This design was run with a modified .lib file in place of the original IHP SG13G2 PDK's. Gate delays, capacitances and power were changed (see the excerpt below), so these are not the results of the original IHP SG13G2. The PDK's .lef, .gds and wire RC files are unchanged.

[src/rtl/relu_maxpool_2x2_pkg.sv]
// Shared network parameters for the ReLU + 2x2 max-pool stage.
// Optional feature macro: POOL_RELU_EN (clamp negative sums to zero).
package relu_maxpool_2x2_pkg;

    localparam int DEF_DATA_WIDTH = 32;
    localparam int DEF_FM_WIDTH   = 32;
    localparam int DEF_FM_HEIGHT  = 32;

`ifdef POOL_RELU_EN
    localparam bit ENABLE_RELU = 1'b1;
`else
    localparam bit ENABLE_RELU = 1'b0;
`endif

    function automatic int cnt_bits(input int n);
        return (n <= 2) ? 1 : $clog2(n);
    endfunction

    function automatic int pool_bits(input int n);
        return cnt_bits(n / 2);
    endfunction

    localparam int POOL_X_BITWIDTH = pool_bits(DEF_FM_WIDTH);
    localparam int POOL_Y_BITWIDTH = pool_bits(DEF_FM_HEIGHT);

endpackage

[src/rtl/relu_maxpool_2x2_if.sv]
// Pixel-in / pooled-pixel-out bundle between the adder tree and next layer.
// slave is the pooling stage, master is the producer/consumer side.
interface relu_maxpool_2x2_if #(
    parameter int DATA_WIDTH = 32,
    parameter int X_BITS     = 4,
    parameter int Y_BITS     = 4
);
    logic                         pixel_rdy;
    logic signed [DATA_WIDTH-1:0] pixel_in;
    logic                         pool_valid;
    logic signed [DATA_WIDTH-1:0] pool_out;
    logic [X_BITS-1:0]            pool_x;
    logic [Y_BITS-1:0]            pool_y;
    logic                         frame_done;

    modport slave (
        input  pixel_rdy, pixel_in,
        output pool_valid, pool_out, pool_x, pool_y, frame_done
    );

    modport master (
        output pixel_rdy, pixel_in,
        input  pool_valid, pool_out, pool_x, pool_y, frame_done
    );
endinterface

[src/rtl/relu_maxpool_2x2_pool_row_buffer.sv]
// Half-row store of horizontal pair maxima from the even row of a window.
// One synchronous write port, one asynchronous read port; no reset needed.
module pool_row_buffer #(
    parameter int DEPTH      = 16,
    parameter int ADDR_WIDTH = 4,
    parameter int DATA_WIDTH = 32
) (
    input  logic                         clock,
    input  logic                         wr_en,
    input  logic [ADDR_WIDTH-1:0]        wr_addr,
    input  logic signed [DATA_WIDTH-1:0] wr_data,
    input  logic [ADDR_WIDTH-1:0]        rd_addr,
    output logic signed [DATA_WIDTH-1:0] rd_data
);
    logic signed [DATA_WIDTH-1:0] mem [DEPTH];

    always_ff @(posedge clock) begin
        if (wr_en) begin
            mem[wr_addr] <= wr_data;
        end
    end

    assign rd_data = mem[rd_addr];
endmodule

[src/rtl/relu_maxpool_2x2.sv]
// Optional ReLU followed by 2x2 stride-2 max pooling on a raster stream.
// ReLU is compiled in when POOL_RELU_EN is defined.
module relu_maxpool_2x2
    import relu_maxpool_2x2_pkg::*;
#(
    parameter int DATA_WIDTH = DEF_DATA_WIDTH,
    parameter int FM_WIDTH   = DEF_FM_WIDTH,
    parameter int FM_HEIGHT  = DEF_FM_HEIGHT
) (
    input logic               clock,
    input logic               reset,
    input logic               start,
    relu_maxpool_2x2_if.slave bus
);
    localparam int CW = cnt_bits(FM_WIDTH);
    localparam int RW = cnt_bits(FM_HEIGHT);
    localparam int XW = pool_bits(FM_WIDTH);
    localparam int YW = pool_bits(FM_HEIGHT);
    localparam logic [CW-1:0] COL_LAST = CW'(FM_WIDTH - 1);
    localparam logic [RW-1:0] ROW_LAST = RW'(FM_HEIGHT - 1);

    if (FM_WIDTH < 2 || (FM_WIDTH % 2) != 0) begin : g_bad_width
        $error("FM_WIDTH must be even and >= 2");
    end
    if (FM_HEIGHT < 2 || (FM_HEIGHT % 2) != 0) begin : g_bad_height
        $error("FM_HEIGHT must be even and >= 2");
    end

    logic [CW-1:0]                col;
    logic [RW-1:0]                row;
    logic signed [DATA_WIDTH-1:0] hold;
    logic signed [DATA_WIDTH-1:0] val;
    logic signed [DATA_WIDTH-1:0] pair_max;
    logic signed [DATA_WIDTH-1:0] above;
    logic signed [DATA_WIDTH-1:0] result;
    logic [XW-1:0]                cx;
    logic [YW-1:0]                ry;
    logic                         take;
    logic                         buf_we;
    logic                         emit;
    logic                         last;

    always_comb begin
        val = bus.pixel_in;
        if (ENABLE_RELU && bus.pixel_in < 0) begin
            val = '0;
        end
    end

    assign pair_max = (val > hold) ? val : hold;
    assign result   = (pair_max > above) ? pair_max : above;
    assign cx       = XW'(col >> 1);
    assign ry       = YW'(row >> 1);
    // start wins over a coincident pixel
    assign take     = bus.pixel_rdy && !start;
    assign buf_we   = take && col[0] && !row[0];
    assign emit     = take && col[0] && row[0];
    assign last     = (col == COL_LAST) && (row == ROW_LAST);

    pool_row_buffer #(
        .DEPTH      (FM_WIDTH / 2),
        .ADDR_WIDTH (XW),
        .DATA_WIDTH (DATA_WIDTH)
    ) u_row_buf (
        .clock   (clock),
        .wr_en   (buf_we),
        .wr_addr (cx),
        .wr_data (pair_max),
        .rd_addr (cx),
        .rd_data (above)
    );

    always_ff @(posedge clock or negedge reset) begin
        if (!reset) begin
            col <= '0;
            row <= '0;
            hold <= '0;
        end else if (start) begin
            col <= '0;
            row <= '0;
            hold <= '0;
        end else if (bus.pixel_rdy) begin
            if (!col[0]) begin
                hold <= val;
            end
            if (col == COL_LAST) begin
                col <= '0;
                row <= (row == ROW_LAST) ? '0 : row + 1'b1;
            end else begin
                col <= col + 1'b1;
            end
        end
    end

    always_ff @(posedge clock or negedge reset) begin
        if (!reset) begin
            bus.pool_valid <= 1'b0;
            bus.pool_out <= '0;
            bus.pool_x <= '0;
            bus.pool_y <= '0;
            bus.frame_done <= 1'b0;
        end else begin
            bus.pool_valid <= emit;
            bus.frame_done <= emit && last;
            if (emit) begin
                bus.pool_out <= result;
                bus.pool_x <= cx;
                bus.pool_y <= ry;
            end
        end
    end
endmodule
[src/flat_wrapper.sv]
// flat-port wrapper written by rule: the top's interface ports become plain ports
module relu_maxpool_2x2_flat import relu_maxpool_2x2_pkg::*;
#(
    parameter int DATA_WIDTH = DEF_DATA_WIDTH,
    parameter int FM_WIDTH   = DEF_FM_WIDTH,
    parameter int FM_HEIGHT  = DEF_FM_HEIGHT
)
  (clock, reset, start, bus_pixel_rdy, bus_pixel_in, bus_pool_valid, bus_pool_out, bus_pool_x, bus_pool_y, bus_frame_done);
  relu_maxpool_2x2_if #(.DATA_WIDTH(DATA_WIDTH)) bus_i ();
  input logic clock;
  input logic reset;
  input logic start;
  input wire logic [$bits(bus_i.pixel_rdy)-1:0] bus_pixel_rdy;
  input wire logic [$bits(bus_i.pixel_in)-1:0] bus_pixel_in;
  output wire logic [$bits(bus_i.pool_valid)-1:0] bus_pool_valid;
  output wire logic [$bits(bus_i.pool_out)-1:0] bus_pool_out;
  output wire logic [$bits(bus_i.pool_x)-1:0] bus_pool_x;
  output wire logic [$bits(bus_i.pool_y)-1:0] bus_pool_y;
  output wire logic [$bits(bus_i.frame_done)-1:0] bus_frame_done;
  assign bus_i.pixel_rdy = bus_pixel_rdy;
  assign bus_i.pixel_in = bus_pixel_in;
  assign bus_pool_valid = bus_i.pool_valid;
  assign bus_pool_out = bus_i.pool_out;
  assign bus_pool_x = bus_i.pool_x;
  assign bus_pool_y = bus_i.pool_y;
  assign bus_frame_done = bus_i.frame_done;
  relu_maxpool_2x2 #(.DATA_WIDTH(DATA_WIDTH), .FM_WIDTH(FM_WIDTH), .FM_HEIGHT(FM_HEIGHT)) u_core (.clock(clock), .reset(reset), .start(start), .bus(bus_i));
endmodule
[config.mk]
export PLATFORM = ihp-sg13g2
export DESIGN_NAME = relu_maxpool_2x2_flat
export DESIGN_NICKNAME = d
export VERILOG_FILES = /design/src/rtl/relu_maxpool_2x2_pkg.sv /design/src/rtl/relu_maxpool_2x2_if.sv /design/src/rtl/relu_maxpool_2x2_pool_row_buffer.sv /design/src/rtl/relu_maxpool_2x2.sv /design/src/flat_wrapper.sv
export SDC_FILE = /design/constraint.sdc
export NUM_CORES = 1
export LEC_CHECK = 0
export BUFFER_PORTS_ARGS = -buffer_cell sg13g2_buf_2
export CORE_MARGIN = 30
export CORE_UTILIZATION = 50
export DETAILED_ROUTE_END_ITERATION = 12
export LIB_FILES = /design/modified/sg13g2_stdcell_typ_1p20V_25C.lib
export PLACE_DENSITY = 0.81
export SLEW_MARGIN = 10
export SYNTH_ARGS = -nofsm -noshare
export SYNTH_HDL_FRONTEND = slang
export SYNTH_SLANG_ARGS = --single-unit
[constraint.sdc]
create_clock -name clock -period 2 [get_ports clock]
set_input_delay 0.2 -clock clock [delete_from_list [all_inputs] [get_ports clock]]
set_output_delay 0.2 -clock clock [all_outputs]
set_load 0.03 [all_outputs]
[ihp-sg13g2_excerpts/config.mk]
# Excerpt of ihp-sg13g2/config.mk
# The design's config.mk overrides what is set with ?=.
export DONT_USE_CELLS += \
sg13g2_lgcp_1 \
sg13g2_sighold \
sg13g2_slgcp_1 \
sg13g2_dfrbp_2
export CORE_MARGIN ?= 17.5
export PLACE_DENSITY ?= 0.65
export MIN_ROUTING_LAYER    ?= Metal2
export MAX_ROUTING_LAYER    ?= Metal5
[ihp-sg13g2_excerpts/tech.lef]
# Excerpt of ihp-sg13g2/lef/sg13g2_tech.lef
LAYER Metal2
  TYPE ROUTING ;
  DIRECTION VERTICAL ;
  PITCH 0.48 ;
  WIDTH 0.20 ;
END Metal2
LAYER Metal3
  TYPE ROUTING ;
  DIRECTION HORIZONTAL ;
  PITCH 0.42 ;
  WIDTH 0.20 ;
END Metal3
LAYER Metal4
  TYPE ROUTING ;
  DIRECTION VERTICAL ;
  PITCH 0.48 ;
  WIDTH 0.20 ;
END Metal4
LAYER Metal5
  TYPE ROUTING ;
  DIRECTION HORIZONTAL ;
  PITCH 0.42 ;
  WIDTH 0.20 ;
END Metal5
# Excerpt of ihp-sg13g2/lef/sg13g2_stdcell.lef
SITE CoreSite
  CLASS CORE ;
  SIZE 0.48 BY 3.78 ;
END CoreSite
[ihp-sg13g2_excerpts/setRC.tcl]
# Excerpt of ihp-sg13g2/setRC.tcl
# Resistance in kohm and capacitance in pF, per um of wire. Final timing uses extracted values instead.
set_layer_rc -layer Metal2 -resistance 2.53519E-03 -capacitance 1.69121E-04
set_layer_rc -layer Metal3 -resistance 1.54329E-03 -capacitance 1.82832E-04
set_layer_rc -layer Metal4 -resistance 6.31424E-04 -capacitance 1.66454E-04
set_layer_rc -layer Metal5 -resistance 6.84051E-04 -capacitance 8.57431E-05
set_wire_rc -signal -resistance 2.07259E-03 -capacitance 1.73072E-04
set_wire_rc -clock -resistance 2.48603E-03 -capacitance 1.44812E-04
[ihp-sg13g2_excerpts/modified/cells.lib]
/* modified .lib (not the original values) */
/* Excerpt of the modified library that the flow read. It holds, for a selection of cell families,
   the type with the most total area after synthesis of run 1. Some cells of the worst setup path
   after synthesis of run 1 are included. Some of that path's arcs have their delay table, with only
   the index points near the path's slews and loads. Of an arc's conditions, only those that set its
   delay on the path are kept. Further tables are examples, with their first few index points only.
   Everything else is left out. */
/* /design/modified/sg13g2_stdcell_typ_1p20V_25C.lib (modified) */
library (sg13g2_stdcell_typ_1p20V_25C) {
  delay_model : table_lookup;
  capacitive_load_unit (1,pf);
  leakage_power_unit : "1pW";
  time_unit : "1ns";
  voltage_unit : "1V";
  input_threshold_pct_fall : 50;
  input_threshold_pct_rise : 50;
  nom_voltage : 1.2;
  output_threshold_pct_fall : 50;
  output_threshold_pct_rise : 50;
  slew_lower_threshold_pct_fall : 20;
  slew_lower_threshold_pct_rise : 20;
  slew_upper_threshold_pct_fall : 80;
  slew_upper_threshold_pct_rise : 80;
  power_lut_template (POWER_7x7ds1) {
    variable_1 : input_transition_time;
    variable_2 : total_output_net_capacitance;
  }
  lu_table_template (TIMING_DELAY_7x7ds1) {
    variable_1 : input_net_transition;
    variable_2 : total_output_net_capacitance;
  }
  power_lut_template (passive_POWER_7x1ds1) {
    variable_1 : input_transition_time;
  }
  cell (sg13g2_a21oi_1) {
    area : 9.072;
    cell_leakage_power : 259.863;
    pin (Y) {
      direction : "output";
      function : "!((A1*A2)+B1)";
      internal_power () {
        related_pin : "B1";
        rise_power (POWER_7x7ds1) {
          index_1 ("0.0186, 0.0966");
          index_2 ("0.001, 0.0234");
          values ( \
            "0.00149925, 0.00179838", \
            "0.00145951, 0.00163201" \
          );
        }
      }
    }
    pin (A1) {
      direction : "input";
      capacitance : 0.00373726;
      rise_capacitance : 0.00370254;
      fall_capacitance : 0.00377198;
    }
    pin (A2) {
      direction : "input";
      capacitance : 0.00378137;
      rise_capacitance : 0.00383882;
      fall_capacitance : 0.00372392;
    }
    pin (B1) {
      direction : "input";
      capacitance : 0.00356908;
      rise_capacitance : 0.00365651;
      fall_capacitance : 0.00348166;
    }
  }
  cell (sg13g2_a221oi_1) {
    area : 14.5152;
    pin (Y) {
      direction : "output";
      function : "!((A1*A2)+(B1*B2)+C1)";
      timing () {
        related_pin : "B1";
        timing_sense : negative_unate;
        timing_type : combinational;
        when : "(A1 * !A2 * B2 * !C1)";
        cell_rise (TIMING_DELAY_7x7ds1) {
          index_1 ("0.0186, 0.0966, 0.174");
          index_2 ("0.001, 0.0234, 0.039");
          values ( \
            "0.0811203, 0.251797, 0.368719", \
            "0.103789, 0.277058, 0.394487", \
            "0.120348, 0.299129, 0.416854" \
          );
        }
      }
    }
    pin (A1) {
      direction : "input";
      capacitance : 0.00367852;
      rise_capacitance : 0.00364715;
      fall_capacitance : 0.00370989;
    }
    pin (A2) {
      direction : "input";
      capacitance : 0.00372306;
      rise_capacitance : 0.00378294;
      fall_capacitance : 0.0036632;
    }
    pin (B1) {
      direction : "input";
      capacitance : 0.00362642;
      rise_capacitance : 0.0036161;
      fall_capacitance : 0.00363673;
    }
    pin (B2) {
      direction : "input";
      capacitance : 0.00374553;
      rise_capacitance : 0.00382571;
      fall_capacitance : 0.00366537;
    }
    pin (C1) {
      direction : "input";
      capacitance : 0.00354132;
      rise_capacitance : 0.00363738;
      fall_capacitance : 0.00344525;
    }
  }
  cell (sg13g2_and2_1) {
    area : 9.072;
    cell_leakage_power : 202.287;
    pin (X) {
      direction : "output";
      function : "(A*B)";
    }
    pin (A) {
      direction : "input";
      capacitance : 0.00205947;
      rise_capacitance : 0.00206094;
      fall_capacitance : 0.002058;
    }
    pin (B) {
      direction : "input";
      capacitance : 0.00205426;
      rise_capacitance : 0.0020975;
      fall_capacitance : 0.00201102;
    }
  }
  cell (sg13g2_and4_1) {
    area : 14.5152;
    pin (X) {
      direction : "output";
      function : "(A*B*C*D)";
      timing () {
        related_pin : "D";
        timing_sense : positive_unate;
        timing_type : combinational;
        cell_fall (TIMING_DELAY_7x7ds1) {
          index_1 ("0.0186, 0.0966");
          index_2 ("0.001, 0.0234");
          values ( \
            "0.0362462, 0.0649296", \
            "0.0554054, 0.084325" \
          );
        }
      }
    }
    pin (A) {
      direction : "input";
      capacitance : 0.00191951;
      rise_capacitance : 0.00190868;
      fall_capacitance : 0.00193034;
    }
    pin (B) {
      direction : "input";
      capacitance : 0.00202159;
      rise_capacitance : 0.00204951;
      fall_capacitance : 0.00199366;
    }
    pin (C) {
      direction : "input";
      capacitance : 0.00201786;
      rise_capacitance : 0.00205333;
      fall_capacitance : 0.0019824;
    }
    pin (D) {
      direction : "input";
      capacitance : 0.00202431;
      rise_capacitance : 0.00206742;
      fall_capacitance : 0.0019812;
    }
  }
  cell (sg13g2_buf_1) {
    area : 7.2576;
    cell_leakage_power : 124.658;
    pin (X) {
      direction : "output";
      function : "A";
    }
    pin (A) {
      direction : "input";
      capacitance : 0.00226339;
      rise_capacitance : 0.00229273;
      fall_capacitance : 0.00223405;
    }
  }
  cell (sg13g2_buf_4) {
    area : 14.5152;
    pin (X) {
      direction : "output";
      function : "A";
      timing () {
        related_pin : "A";
        timing_sense : positive_unate;
        timing_type : combinational;
        cell_rise (TIMING_DELAY_7x7ds1) {
          index_1 ("0.0186, 0.0966");
          index_2 ("0.001, 0.0936");
          values ( \
            "0.0552729, 0.114248", \
            "0.0877984, 0.147696" \
          );
        }
      }
    }
    pin (A) {
      direction : "input";
      capacitance : 0.00370215;
      rise_capacitance : 0.0038592;
      fall_capacitance : 0.00354511;
    }
  }
  cell (sg13g2_dfrbpq_1) {
    area : 48.9888;
    cell_leakage_power : 791.3;
    pin (Q) {
      direction : "output";
      function : "IQ";
      timing () {
        related_pin : "CLK";
        timing_sense : non_unate;
        timing_type : rising_edge;
        cell_rise (TIMING_DELAY_7x7ds1) {
          index_1 ("0.0186, 0.0966, 0.174");
          index_2 ("0.001, 0.0234");
          values ( \
            "0.0797191, 0.112994", \
            "0.0988803, 0.132448", \
            "0.111972, 0.145478" \
          );
        }
      }
    }
    pin (CLK) {
      direction : "input";
      capacitance : 0.00329592;
      rise_capacitance : 0.00353353;
      fall_capacitance : 0.00301871;
      internal_power () {
        rise_power (passive_POWER_7x1ds1) {
          index_1 ("0.0186, 0.0966");
          values ( \
            "0.010384, 0.0100209" \
          );
        }
      }
    }
    pin (D) {
      direction : "input";
      capacitance : 0.00168935;
      rise_capacitance : 0.00167734;
      fall_capacitance : 0.00170137;
    }
    pin (RESET_B) {
      direction : "input";
      capacitance : 0.00605313;
      rise_capacitance : 0.00606494;
      fall_capacitance : 0.00604327;
    }
    ff (IQ,IQN) {
      clear : "RESET_B'";
      clocked_on : "CLK";
      next_state : "D";
    }
  }
  cell (sg13g2_inv_1) {
    area : 5.4432;
    cell_leakage_power : 133.567;
    pin (Y) {
      direction : "output";
      function : "!(A)";
      timing () {
        related_pin : "A";
        timing_sense : negative_unate;
        timing_type : combinational;
        cell_rise (TIMING_DELAY_7x7ds1) {
          index_1 ("0.0186, 0.0966");
          index_2 ("0.001, 0.0234");
          values ( \
            "0.0164518, 0.0679175", \
            "0.0318667, 0.101903" \
          );
        }
      }
    }
    pin (A) {
      direction : "input";
      capacitance : 0.00275275;
      rise_capacitance : 0.00280243;
      fall_capacitance : 0.00270308;
    }
  }
  cell (sg13g2_mux2_1) {
    area : 18.144;
    pin (X) {
      direction : "output";
      function : "(!S*A0)+(S*A1)";
      timing () {
        related_pin : "S";
        timing_sense : negative_unate;
        timing_type : combinational;
        when : "(A0 * !A1)";
        cell_fall (TIMING_DELAY_7x7ds1) {
          index_1 ("0.0186, 0.0966");
          index_2 ("0.001, 0.0234");
          values ( \
            "0.12336, 0.182169", \
            "0.153073, 0.211817" \
          );
        }
      }
    }
    pin (A0) {
      direction : "input";
      capacitance : 0.00230786;
      rise_capacitance : 0.0023431;
      fall_capacitance : 0.00227261;
    }
    pin (A1) {
      direction : "input";
      capacitance : 0.00239423;
      rise_capacitance : 0.00242933;
      fall_capacitance : 0.00235913;
    }
    pin (S) {
      direction : "input";
      capacitance : 0.00419176;
      rise_capacitance : 0.00423017;
      fall_capacitance : 0.00415334;
    }
  }
  cell (sg13g2_mux4_1) {
    area : 38.1024;
    cell_leakage_power : 929.95;
    pin (X) {
      direction : "output";
      function : "(A0*(!S0*!S1))+(A1*(S0*!S1))+(A2*(!S0*S1))+(A3*(S0*S1))";
      internal_power () {
        related_pin : "S1";
        rise_power (POWER_7x7ds1) {
          index_1 ("0.0186, 0.0966, 0.174");
          index_2 ("0.001, 0.0234, 0.039");
          values ( \
            "0.00795702, 0.00827717, 0.00832607", \
            "0.00827096, 0.00865873, 0.00868419", \
            "0.00856195, 0.00885523, 0.00893227" \
          );
        }
      }
    }
    pin (A0) {
      direction : "input";
      capacitance : 0.00230939;
      rise_capacitance : 0.00234548;
      fall_capacitance : 0.0022733;
    }
    pin (A1) {
      direction : "input";
      capacitance : 0.00229058;
      rise_capacitance : 0.00232446;
      fall_capacitance : 0.00225672;
    }
    pin (A2) {
      direction : "input";
      capacitance : 0.00230827;
      rise_capacitance : 0.00234292;
      fall_capacitance : 0.00227362;
    }
    pin (A3) {
      direction : "input";
      capacitance : 0.00235953;
      rise_capacitance : 0.00239321;
      fall_capacitance : 0.00232584;
    }
    pin (S0) {
      direction : "input";
      capacitance : 0.00684649;
      rise_capacitance : 0.00815945;
      fall_capacitance : 0.00553353;
    }
    pin (S1) {
      direction : "input";
      capacitance : 0.00416498;
      rise_capacitance : 0.00421084;
      fall_capacitance : 0.00411912;
    }
  }
  cell (sg13g2_nand2_1) {
    area : 7.2576;
    cell_leakage_power : 158.429;
    pin (Y) {
      direction : "output";
      function : "!(A*B)";
    }
    pin (A) {
      direction : "input";
      capacitance : 0.00239532;
      rise_capacitance : 0.00242994;
      fall_capacitance : 0.0023607;
    }
    pin (B) {
      direction : "input";
      capacitance : 0.00247184;
      rise_capacitance : 0.0025697;
      fall_capacitance : 0.00237397;
    }
  }
  cell (sg13g2_nand2b_1) {
    area : 9.072;
    pin (Y) {
      direction : "output";
      function : "!(!A_N*B)";
      timing () {
        related_pin : "A_N";
        timing_sense : positive_unate;
        timing_type : combinational;
        cell_rise (TIMING_DELAY_7x7ds1) {
          index_1 ("0.0186, 0.0966");
          index_2 ("0.001, 0.0234");
          values ( \
            "0.0401092, 0.0905235", \
            "0.0657896, 0.116643" \
          );
        }
      }
    }
    pin (A_N) {
      direction : "input";
      capacitance : 0.00186101;
      rise_capacitance : 0.00188584;
      fall_capacitance : 0.00183618;
    }
    pin (B) {
      direction : "input";
      capacitance : 0.00251106;
      rise_capacitance : 0.00260928;
      fall_capacitance : 0.00241284;
    }
  }
  cell (sg13g2_nor2_1) {
    area : 7.2576;
    cell_leakage_power : 177.456;
    pin (Y) {
      direction : "output";
      function : "!(A+B)";
    }
    pin (A) {
      direction : "input";
      capacitance : 0.00349678;
      rise_capacitance : 0.00346401;
      fall_capacitance : 0.00352956;
    }
    pin (B) {
      direction : "input";
      capacitance : 0.00335692;
      rise_capacitance : 0.00344169;
      fall_capacitance : 0.00327214;
    }
  }
  cell (sg13g2_nor4_2) {
    area : 21.7728;
    pin (Y) {
      direction : "output";
      function : "!(A+B+C+D)";
      timing () {
        related_pin : "A";
        timing_sense : negative_unate;
        timing_type : combinational;
        cell_rise (TIMING_DELAY_7x7ds1) {
          index_1 ("0.0186, 0.0966");
          index_2 ("0.001, 0.0468, 0.078");
          values ( \
            "0.10342, 0.359086, 0.530559", \
            "0.127094, 0.383272, 0.555361" \
          );
        }
      }
    }
    pin (A) {
      direction : "input";
      capacitance : 0.00662271;
      rise_capacitance : 0.0065462;
      fall_capacitance : 0.00669921;
    }
    pin (B) {
      direction : "input";
      capacitance : 0.00657473;
      rise_capacitance : 0.00655478;
      fall_capacitance : 0.00659467;
    }
    pin (C) {
      direction : "input";
      capacitance : 0.00652287;
      rise_capacitance : 0.00655517;
      fall_capacitance : 0.00649057;
    }
    pin (D) {
      direction : "input";
      capacitance : 0.00636407;
      rise_capacitance : 0.00657648;
      fall_capacitance : 0.00615165;
    }
  }
  cell (sg13g2_o21ai_1) {
    area : 9.072;
    cell_leakage_power : 303.936;
    pin (Y) {
      direction : "output";
      function : "!((A1+A2)*B1)";
      timing () {
        related_pin : "A2";
        timing_sense : negative_unate;
        timing_type : combinational;
        cell_fall (TIMING_DELAY_7x7ds1) {
          index_1 ("0.0966, 0.174");
          index_2 ("0.001, 0.0234, 0.039");
          values ( \
            "0.0538064, 0.145117, 0.201031", \
            "0.0647333, 0.169981, 0.228545" \
          );
        }
      }
    }
    pin (A1) {
      direction : "input";
      capacitance : 0.00404586;
      rise_capacitance : 0.00415702;
      fall_capacitance : 0.0039347;
    }
    pin (A2) {
      direction : "input";
      capacitance : 0.00400872;
      rise_capacitance : 0.00423305;
      fall_capacitance : 0.00378439;
    }
    pin (B1) {
      direction : "input";
      capacitance : 0.00385156;
      rise_capacitance : 0.00395954;
      fall_capacitance : 0.00374357;
    }
  }
  cell (sg13g2_or3_1) {
    area : 12.7008;
    cell_leakage_power : 187.761;
    pin (X) {
      direction : "output";
      function : "(A+B+C)";
      timing () {
        related_pin : "A";
        timing_sense : positive_unate;
        timing_type : combinational;
        cell_rise (TIMING_DELAY_7x7ds1) {
          index_1 ("0.0186, 0.0966, 0.174");
          index_2 ("0.001, 0.0234, 0.039");
          values ( \
            "0.0342149, 0.0700644, 0.0932307", \
            "0.0558843, 0.0919428, 0.115088", \
            "0.0706167, 0.107254, 0.130379" \
          );
        }
      }
    }
    pin (A) {
      direction : "input";
      capacitance : 0.00230886;
      rise_capacitance : 0.00231828;
      fall_capacitance : 0.00229946;
    }
    pin (B) {
      direction : "input";
      capacitance : 0.00224959;
      rise_capacitance : 0.0022823;
      fall_capacitance : 0.00221688;
    }
    pin (C) {
      direction : "input";
      capacitance : 0.00213874;
      rise_capacitance : 0.00222446;
      fall_capacitance : 0.00205303;
    }
  }
  cell (sg13g2_tiehi) {
    area : 7.2576;
    cell_leakage_power : 125.423;
    pin (L_HI) {
      direction : "output";
      function : "1";
    }
  }
  cell (sg13g2_xnor2_1) {
    area : 14.5152;
    cell_leakage_power : 223.982;
    pin (Y) {
      direction : "output";
      function : "!(A^B)";
      timing () {
        related_pin : "A";
        timing_sense : non_unate;
        timing_type : combinational;
        cell_rise (TIMING_DELAY_7x7ds1) {
          index_1 ("0.0186, 0.0966, 0.174");
          index_2 ("0.001, 0.0234");
          values ( \
            "0.0271981, 0.0932075", \
            "0.0409689, 0.109291", \
            "0.0495236, 0.123184" \
          );
        }
      }
    }
    pin (A) {
      direction : "input";
      capacitance : 0.00562179;
      rise_capacitance : 0.00565498;
      fall_capacitance : 0.0055886;
    }
    pin (B) {
      direction : "input";
      capacitance : 0.00508831;
      rise_capacitance : 0.00510961;
      fall_capacitance : 0.00506701;
    }
  }
}
The following results are with the modified .lib, not the original.
Word level (Yosys, flattened, before mapping)
Memory sizes are Yosys's and may differ from the RTL's.
Index checks and enable logic that the tools add are counted.
{"block": "op_classes", "n_lt_le_gt_ge": 2, "n_mux": 14, "reduce_logical": 12, "n_addsub": 2, "n_eq_ne": 3}
{"op": "$mux 32", "n": 5}
{"op": "$gt 32x32->1", "n": 2}
{"op": "$mux 5", "n": 7}
{"op": "$add 5x1->5 const B", "n": 2}
{"op": "$eq 5x5->1 const B", "n": 2}
{"op": "$logic_and 1x1->1", "n": 6}
{"op": "$reduce_and 2->1", "n": 2}
{"op": "$reduce_bool 2->1", "n": 2}
{"op": "$logic_not 1->1", "n": 2}
{"op": "$mux 1", "n": 2}
{"op": "$ne 2x2->1 const B", "n": 1}
{"block": "totals", "mem_bits_rw": 512, "reg_bits": 84, "out_inout_bits": 42, "elab_cells": 42, "n_memories": 1}
{"name": "u_core.u_row_buf.mem", "words": 16, "width": 32, "rd": 1, "rd_clocked_by_memory_dff": 0, "wr": 1, "line_no": "relu_maxpool_2x2_pool_row_buffer.sv:15", "rtl": "logic signed [DATA_WIDTH-1:0] mem [DEPTH];"}

Longest topological paths before layout
Gate-level depths: netlist of run 1.
{"block": "logic_depth", "word_depth": 6, "ltp_mapped": 24}

By module
Synthesis of run 1 repeated with hierarchy kept, for this count alone.
{"block": "hier_totals", "hier_cells": 2389, "hier_area_um2": 56243.8}
{"mod": "pool_row_buffer", "seq_area_each_um2": 25082.3, "cells_per_inst": 1459, "area_per_inst_um2": 43677.4, "n_inst": 1}
{"mod": "relu_maxpool_2x2", "seq_area_each_um2": 4115.1, "cells_per_inst": 930, "area_per_inst_um2": 12566.3, "n_inst": 1}

Worst setup path after synthesis of run 1
No wires, ideal clock.
{"block": "synth_timing", "path_type": "input -> register", "start": "input port bus_pixel_in[21]", "end": "register, netlist name u_core.bus.pool_out[0]", "t_arrival_ps": 1952, "path_buffers": 7, "path_stages": 21, "required_time_ps": 1940, "setup_time_ps": 60, "setup_slack_ps": -12, "path_cell_list": "buf_4 -> nand2b_1 -> nand4_1 -> buf_2 -> nor4_2 -> nand3_1 -> and4_1 -> buf_8 -> a21o_1 -> buf_8 -> nor2_2 -> buf_8 -> mux2_1 -> a221oi_1 -> o21ai_1 -> a221oi_1 -> nand4_1 -> buf_4 -> buf_16 -> a21o_1 -> nand3_1"}
{"block": "synth_via", "elab_chain_cells": 4}
{"item": "start: declaration", "line_no": "flat_wrapper.sv:14", "rtl": "input wire logic [$bits(bus_i.pixel_in)-1:0] bus_pixel_in;"}
{"item": "$gt 32x32->1", "line_no": "relu_maxpool_2x2.sv:50", "rtl": "assign pair_max = (val > hold) ? val : hold;"}
{"item": "$mux 32 *", "line_no": "relu_maxpool_2x2.sv:50"}
{"item": "$gt 32x32->1", "line_no": "relu_maxpool_2x2.sv:51", "rtl": "assign result = (pair_max > above) ? pair_max : above;"}
{"item": "$mux 32 *", "line_no": "relu_maxpool_2x2.sv:51"}
Every way passes the cells marked *; elsewhere a longest branch is shown, timed or not.
A chain may end at the register's enable or synchronous reset.

Worst setup path after layout of run 1
{"block": "layout_timing", "start": "register u_core.hold[18]", "end": "register, netlist name u_core.bus.pool_out[29]"}
{"block": "layout_via", "elab_chain_cells": 4}
{"item": "start: declaration", "line_no": "relu_maxpool_2x2.sv:31", "rtl": "logic signed [DATA_WIDTH-1:0] hold;"}
{"item": "start signal: assignment", "line_no": "relu_maxpool_2x2.sv:84", "rtl": "hold <= val;"}
{"item": "$gt 32x32->1", "line_no": "relu_maxpool_2x2.sv:50"}
{"item": "$mux 32 *", "line_no": "relu_maxpool_2x2.sv:50"}
{"item": "$gt 32x32->1", "line_no": "relu_maxpool_2x2.sv:51"}
{"item": "$mux 32 *", "line_no": "relu_maxpool_2x2.sv:51"}
Marks and branches as above.

The excerpt's cells in the synthesized netlist of run 1
{"cell": "dfrbpq_1", "n": 596, "total_area_um2": 29197.3}
{"cell": "mux4_1", "n": 155, "total_area_um2": 5905.9}
{"cell": "a21oi_1", "n": 428, "total_area_um2": 3882.8}
{"cell": "nor2_1", "n": 427, "total_area_um2": 3099.0}
{"cell": "buf_1", "n": 264, "total_area_um2": 1916.0}
{"cell": "o21ai_1", "n": 190, "total_area_um2": 1723.7}
{"cell": "nand2_1", "n": 234, "total_area_um2": 1698.3}
{"cell": "nand2b_1", "n": 68, "total_area_um2": 616.9}
{"cell": "inv_1", "n": 93, "total_area_um2": 506.2}
{"cell": "buf_4", "n": 33, "total_area_um2": 479.0}
{"cell": "xnor2_1", "n": 25, "total_area_um2": 362.9}
{"cell": "mux2_1", "n": 19, "total_area_um2": 344.7}
{"cell": "and2_1", "n": 36, "total_area_um2": 326.6}
{"cell": "a221oi_1", "n": 19, "total_area_um2": 275.8}
{"cell": "nor4_2", "n": 6, "total_area_um2": 130.6}
{"cell": "or3_1", "n": 8, "total_area_um2": 101.6}
{"cell": "and4_1", "n": 6, "total_area_um2": 87.1}
{"cell": "tiehi", "n": 1, "total_area_um2": 7.3}
{"cell": "types not in the excerpt (21)", "n": 359, "total_area_um2": 4194.9}
{"cell": "total", "n": 2967, "total_area_um2": 54856.6}

Worst setup path after synthesis of run 1, arc by arc
No wires, ideal clock.
{"block": "synth_launch", "path_type": "input -> register", "port_arrival_ns": 0.2000}
{"cell": "buf_4", "pins": "A->X", "edges": "rise->rise", "input_transition_ns": 0.0000, "output_load_pF": 0.0170, "arc_delay_ns": 0.0577}
{"cell": "nand2b_1", "pins": "A_N->Y", "edges": "rise->rise", "input_transition_ns": 0.0262, "output_load_pF": 0.0026, "arc_delay_ns": 0.0462}
{"cell": "nand4_1", "pins": "C->Y", "edges": "rise->fall", "input_transition_ns": 0.0188, "output_load_pF": 0.0026, "arc_delay_ns": 0.0707}
{"cell": "buf_2", "pins": "A->X", "edges": "fall->fall", "input_transition_ns": 0.0527, "output_load_pF": 0.0137, "arc_delay_ns": 0.0734}
{"cell": "nor4_2", "pins": "A->Y", "edges": "fall->rise", "input_transition_ns": 0.0274, "output_load_pF": 0.0109, "arc_delay_ns": 0.1613}
{"cell": "nand3_1", "pins": "A->Y", "edges": "rise->fall", "input_transition_ns": 0.1477, "output_load_pF": 0.0020, "arc_delay_ns": 0.0671}
{"cell": "and4_1", "pins": "D->X", "edges": "fall->fall", "input_transition_ns": 0.0495, "output_load_pF": 0.0084, "arc_delay_ns": 0.0534}
{"cell": "buf_8", "pins": "A->X", "edges": "fall->fall", "input_transition_ns": 0.0193, "output_load_pF": 0.0188, "arc_delay_ns": 0.0543}
{"cell": "a21o_1", "pins": "A1->X", "edges": "fall->fall", "input_transition_ns": 0.0177, "output_load_pF": 0.0084, "arc_delay_ns": 0.0959}
{"cell": "buf_8", "pins": "A->X", "edges": "fall->fall", "input_transition_ns": 0.0369, "output_load_pF": 0.0386, "arc_delay_ns": 0.0663}
{"cell": "nor2_2", "pins": "A->Y", "edges": "fall->rise", "input_transition_ns": 0.0238, "output_load_pF": 0.0206, "arc_delay_ns": 0.0929}
{"cell": "buf_8", "pins": "A->X", "edges": "rise->rise", "input_transition_ns": 0.0980, "output_load_pF": 0.0433, "arc_delay_ns": 0.0865}
{"cell": "mux2_1", "pins": "S->X", "edges": "rise->fall", "input_transition_ns": 0.0297, "output_load_pF": 0.0037, "arc_delay_ns": 0.1346}
{"cell": "a221oi_1", "pins": "A2->Y", "edges": "fall->rise", "input_transition_ns": 0.0333, "output_load_pF": 0.0042, "arc_delay_ns": 0.1302}
{"cell": "o21ai_1", "pins": "A2->Y", "edges": "rise->fall", "input_transition_ns": 0.1046, "output_load_pF": 0.0036, "arc_delay_ns": 0.0658}
{"cell": "a221oi_1", "pins": "B1->Y", "edges": "fall->rise", "input_transition_ns": 0.0368, "output_load_pF": 0.0060, "arc_delay_ns": 0.1248}
{"cell": "nand4_1", "pins": "A->Y", "edges": "rise->fall", "input_transition_ns": 0.1226, "output_load_pF": 0.0036, "arc_delay_ns": 0.0856}
{"cell": "buf_4", "pins": "A->X", "edges": "fall->fall", "input_transition_ns": 0.0710, "output_load_pF": 0.0823, "arc_delay_ns": 0.1128}
{"cell": "buf_16", "pins": "A->X", "edges": "fall->fall", "input_transition_ns": 0.0594, "output_load_pF": 0.0338, "arc_delay_ns": 0.0689}
{"cell": "a21o_1", "pins": "A1->X", "edges": "fall->fall", "input_transition_ns": 0.0184, "output_load_pF": 0.0024, "arc_delay_ns": 0.0815}
{"cell": "nand3_1", "pins": "A->Y", "edges": "fall->rise", "input_transition_ns": 0.0220, "output_load_pF": 0.0017, "arc_delay_ns": 0.0220}
{"block": "synth_capture", "t_arrival_ns": 1.9520, "required_time_ns": 1.9403, "setup_slack_ns": -0.0117}

The following results are with the modified .lib, not the original.
==> results of run 1 <==
[synth_stat cells, drive strengths merged]
cell type	number
a221oi	19
and4	6
and3	10
mux4	155
inv	93
nand3	74
o21ai	190
mux2	19
xnor2	25
nand2b	70
nor3	19
nand2	235
nand4	30
nand3b	5
a21o	46
or3	8
and2	36
a21oi	430
xor2	15
buf	370
dfrbpq	596
nor2b	12
tiehi	1
a22oi	48
or2	11
nor4	15
nor2	428
or4	1
[registers in the layout (all words and copies together), names as in the netlist]
signal,count
u_core.bus.frame_done,1
u_core.bus.pool_out,32
u_core.bus.pool_valid,1
u_core.bus.pool_x,4
u_core.bus.pool_y,4
u_core.col,5
u_core.hold,32
u_core.row,5
u_core.u_row_buf.mem,512
[timing repair]
action,CTS,global route
setup buffers,25,19
hold buffers,0,0
endpoints found under the hold margin,0,0
pin swaps,27,43
resized for setup,51,50
setup endpoints to repair,39,95
[final cells by class]
class	count	area [um2]
clock inverters	1	10.89
tie cells	512	3716
clock buffers	97	4400
flip-flops and latches	596	29200
inverters	93	506.2
repair buffers	757	7016
multi-input cells	1907	21810
fillers	5012	42100
[critical path, stage by stage (launching register included)]
cell and delay, ns:
dfrbpq_1 0.09, nand2b_2 0.06, nand4_1 0.10, buf_2 0.08, nor4_2 0.18, nand3_1 0.14
and4_2 0.08, a21o_2 0.13, buf_8 0.07, buf_1 0.06, o21ai_1 0.12, nand3_1 0.13
a221oi_1 0.19, nor4_2 0.06, a221oi_1 0.14, buf_2 0.11, nand4_1 0.12, buf_4 0.11
buf_16 0.06, buf_8 0.06, a21o_1 0.09, nand3_1 0.02
[kinds of logic after synthesis]
kind of cell,share of synthesized area [%]
and+or+nand+nor,14.21
AOI/OAI and AO/OA,12.79
DFF,53.22
buffers and inverters,7.303
muxes,11.39
xor gates and xnor gates,1.058
other,0.01323
[metrics by stage]
step / hold slack (ns) / total power, mW / area (um2) / setup WS, ns
6_report: 0.1110 / 30.23 / 66660 / -0.2844
2_1_floorplan: 0.1334 / 18.31 / 58600 / -0.007513
3_5_place_dp: 0.1449 / 19.15 / 61220 / -0.4864
5_1_grt: 0.04856 / 30.89 / 66660 / -0.3430
4_1_cts: 0.05436 / 29.90 / 66220 / -0.1396
3_3_place_gp: 0.1439 / 19.05 / 61210 / -0.3427
[worst min path at each step]
| stage | end | slack [ns] | cells after the start |
|---|---|---|---|
| after floorplan | u_core.bus.frame_done | 0.13 | 1 |
| after global placement | u_core.bus.frame_done | 0.14 | 1 |
| after detailed placement | u_core.bus.frame_done | 0.14 | 1 |
| after CTS | u_core.bus.pool_y[3] | 0.05 | 1 |
| after global routing | u_core.hold[1] | 0.05 | 1 |
| final | u_core.bus.pool_y[3] | 0.11 | 1 |
[power groups by stage]
stage,registers (mW),clock network (mW),logic (mW)
2_1_floorplan,15.9,0,2.44
6_report,15.8,10.6,3.79
4_1_cts,15.8,10.6,3.48
5_1_grt,15.9,11.0,4.04
3_5_place_dp,15.9,0,3.22
3_3_place_gp,15.9,0,3.13
[per-layer routing]
layer / global-route usage, % / part of all wire (%) / up-vias
Metal4: 0.2430 / 5.9 / 19
Metal1: - / - / 12310
Metal3: 15.51 / 44 / 1022
Metal5: 0 / 0.11 / -
Metal2: 24.09 / 50 / 11690
==> run metrics, run 1 <==
status=finished with violations; failing checks=fanout limit, setup timing; placed cells=3824; Worst R2R Path Depth=21; hpwl dp=88190 um; minimum clock period=2.284 ns; CP Data Arrival Time=2.48 ns; cells after synthesis=2967; most common cell after layout, fill and taps aside=dfrbpq_1; Final period util=114.2%; internal power=24.24 mW; first-pass GRT wire length=178500 um; drt drc=0; CP Data Required Time=2.19 ns; NumNets Final=3995; RSZ-0062 raised after global routing=true; Yosys top cell area share=53.22%; Overflow after GRT=0; clock slew at reported path FFs=0.02 ns; Slew Viols, Final=0; Die Height=391.2 um; synth unique cells=39; final setup margin=-0.2844 ns; Setup Skew=0.01064 ns; n_diodes=0; setup violators final=31; Root Buffer=buf_16; core footprint=108800 um2; share of cells above drive strength 1=9.690%; Final Core Density=61.29%; syn avg cell area=18.49 um2; GRT Util Overall=9.748%; setup_tns=-8.225 ns; most frequent cells in the layout=dfrbpq_1 (592), buf_1 (514), tiehi (512); sequential share of power=52.4%; Pwr Density=453.5 nW/um2; leading post-synthesis cells by cell area=dfrbpq_1 (53%), mux4_1 (11%), a21oi_1 (7.1%), nor2_1 (5.6%), buf_1 (3.5%); area leader, netlist=dfrbpq_1; NetSw=5.980 mW; max_cap viols=0; Max clock buf depth=3; non-filler instance count after layout=3963; post-synthesis register bit count=596; Metal4 Routed Length=7006 um; critical path peak fanout=8; Via Count=25040; crit path from=u_core.hold[18]; worst reg2reg endpoint=u_core.bus.pool_out[29]; largest net degree at the start of global routing=17; sequential-to-total area share from yosys stat=53.22%; num rows=87; post-route antenna net violation count=0; die width=391.2 um; WL per Instance=29.74 um; Metal3 routed WL=51500 um; Initial Utilization=50.44%; vias per cell=6.318; Buffers on Ports=77; Clk Latency, worst-skew pair=0.25 ns; peak ir drop on the vdd network=12.69 mV; Iteration-0 DRC Markers=1832; H-tree levels=4; vias in the first global route=24750; yosys warns=1; gpl congestion=0.5079; Max Clk Rate=437.7 MHz; Syn Std Cell Area=54860 um2; R2R Setup Slk=-0.28 ns; worst hold-check path type=input pin to asynchronous set/reset pin; Die ar.=153100 um2; Final Hold Viols=0; initial antenna violation count=0; Reg2Reg Launch Point=u_core.hold[18]; Switching Share=19.78%; measured slew at the worst slew-check pin=0.4379 ns; tap cells=0; clk sink count=596; Metal2 wire length=59230 um; crit end category=flop; io pins=78; drt total wl=117900 um; CP endpoint=u_core.bus.pool_out[29]; CTS buffer count=92; pins over their fanout limit=1; Pleak=6298 nW; Area growth, synth to finish=21.51%; Comb power frac=12.5%; iteration count of the initial detailed-routing pass=5; clock power share=35.1%; CTS tree=built; Relative slew margins=82.54%; Setup Crit Path Kind=flop to flop; CP Launch Type=flop
(Power assumes the default switching activity.)
==> run 2, diff against run 1 <==
Settings changed: CORE_ASPECT_RATIO from default to 1.25, CORE_MARGIN 30 to 18, SYNTH_HIERARCHICAL from default to 1.
The following results are with the modified .lib, not the original.
==> run 2 against run 1 <==
  * The flow still finishes with violations (fanout limit, setup timing)
  * Largest power group unchanged
  * Via count down 11%
  * Sequential cell count unchanged
  * Critical path depth down 2
  * Final area down 0.41%
  * Cell count down 16%
  * Die area down 9.8%
  * Register-to-register slack better by 0.20 ns
  * Largest cell class unchanged
  * Synthesized cell count down 19%
==> run metrics, run 2 <==
final setup margin=-0.08586 ns (was -0.2844 ns); Synth Flop Type=dfrbpq_1 (unchanged); Syn Std Cell Area=56250 um2 (was 54860 um2); crit path from=u_core/col[3] (was u_core.hold[18]); peak ir drop on the vdd network=10.01 mV (was 12.69 mV); num rows=98 (was 87); CTS tree=built (unchanged); Setup Skew=0.009524 ns (was 0.01064 ns); Area growth, synth to finish=18.03% (was 21.51%); Relative slew margins=82.78% (was 82.54%); minimum clock period=2.086 ns (was 2.284 ns); setup violators final=31 (unchanged); Yosys top cell area share=51.91% (was 53.22%); hold_buf cts=0 (unchanged); GRT Util Overall=10.65% (was 9.748%); Worst Path Buf+Inv=6 (was 7); Die Height=411.0 um (was 391.2 um); NumNets Final=3377 (was 3995); syn avg cell area=23.54 um2 (was 18.49 um2); worst hold-check path type=input pin to asynchronous set/reset pin (unchanged); Final Hold Viols=0 (unchanged); drt drc=0 (unchanged); H-tree levels=4 (unchanged); post-route antenna net violation count=0 (unchanged); Die ar.=138100 um2 (was 153100 um2); post-synthesis register bit count=596 (unchanged); die width=336.0 um (was 391.2 um); critical path peak fanout=8 (unchanged); max_cap viols=0 (unchanged); clock slew at reported path FFs=0.02 ns (about the same); most common cell in the netlist=dfrbpq_1 (unchanged); drt total wl=116200 um (was 117900 um); Biggest register=u_core/u_row_buf/mem (was u_core.u_row_buf.mem); most common cell after layout, fill and taps aside=dfrbpq_1 (unchanged); Setup Crit Path Kind=flop to flop (unchanged); Root Buffer=buf_16 (unchanged); Largest register FFs=512 (unchanged); leading post-synthesis cells by cell area=dfrbpq_1 (52%), mux2_1 (17%), mux4_1 (8.7%), buf_8 (2.9%), a22oi_1 (2.3%) (was dfrbpq_1 (53%), mux4_1 (11%), a21oi_1 (7.1%), nor2_1 (5.6%), buf_1 (3.5%)); Final period util=104.3% (was 114.2%); Pleak=6691 nW (was 6298 nW); Pwr Density=448.5 nW/um2 (was 453.5 nW/um2); top cells by count, synth=dfrbpq_1 (596), mux2_1 (516), buf_1 (132) (was dfrbpq_1 (596), a21oi_1 (428), nor2_1 (427)); Initial Utilization=50.69% (was 50.44%); pins over their fanout limit=1 (unchanged); clk sink count=596 (unchanged); first-pass GRT wire length=173300 um (was 178500 um); Overflow after GRT=0 (unchanged); share of cells above drive strength 1=14.32% (was 9.690%); RSZ-0062 raised after global routing=true (unchanged); Slew Viols, Final=0 (unchanged); CP Data Arrival Time=2.27 ns (was 2.48 ns); worst path cell trace=buf_4 -> buf_8 -> buf_1 -> mux4_1 -> a22oi_1 -> nand2_2 -> or2_1 -> a221oi_1 -> o21ai_1 -> mux2_1 -> a221oi_1 -> nand4_1 -> nand3b_1 -> nand3_1 -> buf_4 -> buf_16 -> buf_16 -> a21oi_2 -> o21ai_1 (was nand2b_2 -> nand4_1 -> buf_2 -> nor4_2 -> nand3_1 -> and4_2 -> a21o_2 -> buf_8 -> buf_1 -> o21ai_1 -> nand3_1 -> a221oi_1 -> nor4_2 -> a221oi_1 -> buf_2 -> nand4_1 -> buf_4 -> buf_16 -> buf_8 -> a21o_1 -> nand3_1); n_diodes=0 (unchanged); Clk Latency, worst-skew pair=0.25 ns (about the same); CTS buffer count=92 (unchanged); io pins=78 (unchanged); biggest regs=u_core/u_row_buf/mem (512), u_core/bus.pool_out (32), u_core/hold (32) (was u_core.u_row_buf.mem (512), u_core.bus.pool_out (32), u_core.hold (32)); yosys warns=5 (was 1); delay-heaviest family, CP=compound AO/OA/AOI/OAI gates (was simple AND/OR/NAND/NOR gates); hpwl dp=87230 um (was 88190 um); largest net degree at the start of global routing=17 (unchanged); area leader, netlist=dfrbpq_1 (unchanged); gpl congestion=0.5030 (was 0.5079); DP Worst Slack=-0.1952 ns (was -0.4864 ns); measured slew at the worst slew-check pin=0.4317 ns (was 0.4379 ns); slowest CP cell=mux4_1 (was a221oi_1); failing checks=fanout limit, setup timing (unchanged); iteration count of the initial detailed-routing pass=5 (unchanged); CP Data Required Time=2.18 ns (was 2.19 ns); synth unique cells=39 (unchanged); critical path's largest stage delay=0.22 ns (was 0.19 ns); Reg2Reg Launch Point=u_core/col[3] (was u_core.hold[18]); Buffers on Ports=77 (unchanged); Max clock buf depth=3 (unchanged); Filler Cells Inserted=5008 (was 5012); Final Hold Slack=0.09915 ns (was 0.1110 ns); core footprint=111000 um2 (was 108800 um2); most frequent cells in the layout=dfrbpq_1 (591), mux2_1 (514), tiehi (512) (was dfrbpq_1 (592), buf_1 (514), tiehi (512)); vias in the first global route=22530 (was 24750); cells after synthesis=2389 (was 2967); CP Launch Type=flop (unchanged); tap cells=0 (unchanged); Via Count=22180 (was 25040); Iteration-0 DRC Markers=1797 (was 1832); Max Clk Rate=479.4 MHz (was 437.7 MHz); status=finished with violations (unchanged); vias per cell=6.632 (was 6.318); initial antenna violation count=0 (unchanged); WL per Instance=34.75 um (was 29.74 um); crit end category=flop (unchanged); sequential-to-total area share from yosys stat=51.91% (was 53.22%)
run 2: worst reg2reg max path, stage by stage (launching register included):
cell      delay (ns)
dfrbpq_2        0.13
buf_4           0.12
buf_8           0.08
buf_1           0.09
mux4_1          0.22
a22oi_1         0.10
nand2_2         0.09
or2_1           0.07
a221oi_1        0.14
o21ai_1         0.07
mux2_1          0.12
a221oi_1        0.09
nand4_1         0.16
nand3b_1        0.13
nand3_1         0.06
buf_4           0.09
buf_16          0.07
buf_16          0.06
a21oi_2         0.05
o21ai_1         0.09
run 2: logic make-up after synthesis:
kind of cell    Yosys count  synth area share [%]
mux                     668                 26.17
flops                   596                 51.91
simple gates            389                 6.358
xor+xnor                 33                0.8517
other cells               1               0.01290
buf+inv                 370                 8.436
compound gates          332                 6.260
run 2: power breakdown:
group          switching [mW]  internal, mW  total [mW]
clock network            3.79          6.78        10.6
registers               0.126          15.6        15.7
logic                    1.92          1.56        3.48
run 2: area by class of cell:
| type | count | area [um2] | area share (%) |
|---|---|---|---|
| clock inverters | 1 | 10.89 | 0.01640 |
| multi-input cells | 1422 | 22400 | 33.74 |
| flip-flops and latches | 596 | 29210 | 43.99 |
| clock buffers | 97 | 4400 | 6.627 |
| inverters | 89 | 486.3 | 0.7324 |
| tie cells | 512 | 3716 | 5.597 |
| repair buffers | 628 | 6171 | 9.295 |
run 2: final timing paths:
| path | endpoint | slack, ns | cells after the start |
|---|---|---|---|
| worst max register to register | u_core/bus.pool_out[18] | -0.09 | 19 |
| worst min register to register | u_core/bus.pool_out[24] | 0.16 | 2 |
| worst min-delay path | u_core/hold[28] | 0.1 | 1 |
| max in group asynchronous | u_core/col[2] | 1.28 | 4 |
| worst max-delay path | u_core/bus.pool_out[18] | -0.09 | 19 |
| min in group clock | u_core/row[0] | 0.10 | 2 |
run 2: layer usage:
layer | up-vias | share of wire (%) | GRT usage [%] | routed length (um)
Metal5 | - | 0.14 | 0 | 163
Metal4 | 14 | 6.8 | 0.9112 | 7938
Metal3 | 1064 | 41 | 15.81 | 47790
Metal2 | 10470 | 52 | 26.97 | 60340
Metal1 | 10640 | - | - | -
run 2: what timing repair did:
item | in CTS | in global routing
endpoints found under the hold margin | 0 | 0
setup endpoints to repair | 31 | 39
resized for setup | 26 | 44
setup buffers | 5 | 27
pin swaps | 16 | 51
run 2: per-stage QoR:
step	cell area [um2]	power, mW	TNS, ns	cells	utilization, %
2_1_floorplan	59980	17.90	-0.1598	2900	-
3_3_place_gp	61330	18.78	-4.172	3216	55.27
3_5_place_dp	61330	18.87	-4.926	3216	55.27
4_1_cts	65870	29.40	0	3318	59.37
5_1_grt	66390	30.44	-5.570	3345	59.83
6_report	66390	29.77	-2.044	3345	59.83
==> run 3, diff against run 2 <==
Settings changed: RECOVER_POWER from default to 100.
The following results are with the modified .lib, not the original.
==> run 3 against run 2 <==
  * The flow still finishes with violations (fanout limit, setup timing)
  * Die area unchanged
  * Wire length barely moved
  * Sequential cell count is the same
  * Power about the same
  * Clock skew is 0.00095 ns higher
  * Non-clock buffer count unchanged
  * Count of clock-buffer cells in the layout did not move
  * Critical endpoint unchanged
  * Highest routed layer unchanged
==> run metrics, run 3 (synthesized netlist as in run 2, its figures left out) <==
vias in the first global route=22530 (unchanged); share of cells above drive strength 1=12.91% (was 14.32%); sequential share of power=52.8% (about the same); Final Hold Slack=0.1023 ns (was 0.09915 ns); hpwl dp=87230 um (unchanged); Pleak=6690 nW (was 6691 nW); Biggest register=u_core/u_row_buf/mem (unchanged); largest net degree at the start of global routing=17 (unchanged); first-pass GRT wire length=173300 um (unchanged); initial antenna violation count=0 (unchanged); critical path peak fanout=8 (unchanged); CTS buffer count=92 (unchanged); Die ar.=138100 um2 (unchanged); Pwr Density=449.2 nW/um2 (was 448.5 nW/um2); NetSw=5.844 mW (was 5.842 mW); CP Launch Type=flop (unchanged); Reg2Reg Launch Point=u_core/hold[30] (was u_core/col[3]); drt drc=0 (unchanged); GRT Util Overall=10.65% (unchanged); fin area=66290 um2 (was 66390 um2); crit end category=flop (unchanged); setup violators final=31 (unchanged); final setup margin=-0.09388 ns (was -0.08586 ns); n_diodes=0 (unchanged); Slew Viols, Final=0 (unchanged); core footprint=111000 um2 (unchanged); most frequent cells in the layout=dfrbpq_1 (591), mux2_1 (514), tiehi (512) (unchanged); die width=336.0 um (unchanged); CP Data Required Time=2.18 ns (about the same); most common cell after layout, fill and taps aside=dfrbpq_1 (unchanged); clock slew at reported path FFs=0.02 ns (about the same); internal power=23.92 mW (about the same); RSZ-0062 raised after global routing=true (unchanged); hold depth=2; R2R Setup Slk=-0.09 ns (about the same); DP Worst Slack=-0.1952 ns (unchanged); worst reg2reg endpoint=u_core/bus.pool_out[18] (unchanged); WL per Instance=34.75 um (about the same); tap cells=0 (unchanged); Metal2 wire length=60170 um (was 60340 um); hold_buf cts=0 (unchanged); max_cap viols=0 (unchanged); CTS tree=built (unchanged); failing checks=fanout limit, setup timing (unchanged); minimum clock period=2.094 ns (was 2.086 ns); Max Clk Rate=477.6 MHz (was 479.4 MHz); Relative slew margins=83.37% (was 82.78%); Worst R2R Path Depth=22 (was 19); NumNets Final=3377 (unchanged); Iteration-0 DRC Markers=1825 (was 1797); area post-placement=61330 um2 (unchanged); clock power share=35.6% (was 35.5%); H-tree levels=4 (unchanged); Initial Utilization=50.69% (unchanged); biggest regs=u_core/u_row_buf/mem (512), u_core/bus.pool_out (32), u_core/hold (32) (unchanged); worst hold-check path type=input pin to flop (was input pin to asynchronous set/reset pin); hold path start=start; Comb power frac=11.7% (about the same); Setup Skew=0.01047 ns (was 0.009524 ns); iteration count of the initial detailed-routing pass=5 (unchanged); Metal4 Routed Length=8116 um (was 7938 um); drt total wl=116300 um (was 116200 um); measured slew at the worst slew-check pin=0.4171 ns (was 0.4317 ns); Switching Share=19.63% (was 19.62%); Via Count=22260 (was 22180); Largest register FFs=512 (unchanged); status=finished with violations (unchanged); Buffers on Ports=77 (unchanged); Overflow after GRT=0 (unchanged); placed cells=3216 (unchanged); clk sink count=596 (unchanged); Die Height=411.0 um (unchanged); post-route antenna net violation count=0 (unchanged); non-filler instance count after layout=3345 (unchanged); Area growth, synth to finish=17.84% (was 18.03%); pins over their fanout limit=1 (unchanged); Clk Latency, worst-skew pair=0.25 ns (about the same); peak ir drop on the vdd network=9.985 mV (was 10.01 mV); gpl congestion=0.5030 (unchanged); CP Data Arrival Time=2.27 ns (about the same); Max clock buf depth=3 (unchanged); Metal3 routed WL=47790 um (about the same); Setup Crit Path Kind=flop to flop (unchanged); Root Buffer=buf_16 (unchanged); Final period util=104.7% (was 104.3%); worst hold path endpoint=u_core/row[0]; Final Hold Viols=0 (unchanged); io pins=78 (unchanged); vias per cell=6.653 (was 6.632); num rows=98 (unchanged)
-- run 3: changes by cell type in the layout (fill, tap and decap cells not counted) --
cell,delta
nor2_1,+2
buf_2,-43
nor3_1,+1
buf_1,+43
nor4_2,-1
nor3_2,-1
nor2_2,-2
nor4_1,+1
-- run 3: per-layer routing --
metal / track usage (%) / up-vias / share of wire (%)
Metal5: 0 / - / 0.15
Metal1: - / 10650 / -
Metal3: 15.81 / 1095 / 41
Metal2: 26.97 / 10490 / 52
Metal4: 0.9112 / 21 / 7.0
-- run 3: what timing repair did --
item                                    in CTS  in global routing
setup buffers                                5                 27
resized for setup                           26                 44
endpoints found under the setup margin      31                 39
pin swaps                                   16                 51
-- run 3: worst max path at each step --
stage / startpoint / slack (ns) / endpoint / depth (start not counted)
2_1_floorplan: bus_pixel_in[30] / -0.006 / u_core/bus.pool_out[3] / 19
5_1_grt: u_core/hold[27] / -0.20 / u_core/bus.pool_out[3] / 22
3_5_place_dp: bus_pixel_in[27] / -0.20 / u_core/bus.pool_out[18] / 22
3_3_place_gp: bus_pixel_in[11] / -0.16 / u_core/bus.pool_out[14] / 19
4_1_cts: u_core/col[3] / 0.0004 / u_core/bus.pool_out[22] / 19
6_report: u_core/hold[30] / -0.09 / u_core/bus.pool_out[18] / 22
-- run 3: power groups by stage --
stage,clock network (mW),logic (mW),registers [mW]
2_1_floorplan,0,2.17,15.7
4_1_cts,10.6,3.13,15.7
5_1_grt,11.0,3.71,15.7
3_5_place_dp,0,3.07,15.8
3_3_place_gp,0,3.00,15.8
6_report,10.6,3.48,15.7
-- run 3: worst max-delay path, cell delays in order (launching register included) --
cell and delay (ns):
dfrbpq_2 0.12, nand2_1 0.04, a221oi_1 0.15, nand3_1 0.13, nor4_2 0.16, buf_1 0.08, nand2_1 0.04, o21ai_1 0.09
buf_2 0.09, nand2_2 0.05, buf_4 0.07, buf_8 0.06, buf_2 0.06, mux2_1 0.12, and3_1 0.07, nand4_1 0.16
nand3b_1 0.13, nand3_1 0.06, buf_4 0.09, buf_16 0.07, buf_16 0.05, a21oi_2 0.05, o21ai_1 0.09
-- run 3: metrics by stage --
| stage | power [mW] | utilization (%) | TNS [ns] |
|---|---|---|---|
| 4_1_cts | 29.40 | 59.37 | 0 |
| 3_3_place_gp | 18.78 | 55.27 | -4.172 |
| 2_1_floorplan | 17.90 | - | -0.1598 |
| 6_report | 29.77 | 59.74 | -2.232 |
| 3_5_place_dp | 18.87 | 55.27 | -4.926 |
| 5_1_grt | 30.44 | 59.74 | -5.570 |
-- run 3: cell type report --
cell class | count | area [um2]
multi-input cells | 1422 | 22370
clock buffers | 97 | 4400
repair buffers | 628 | 6093
clock inverters | 1 | 10.89
inverters | 89 | 486.3
flip-flops and latches | 596 | 29210
fillers | 5042 | 44670
tie cells | 512 | 3716
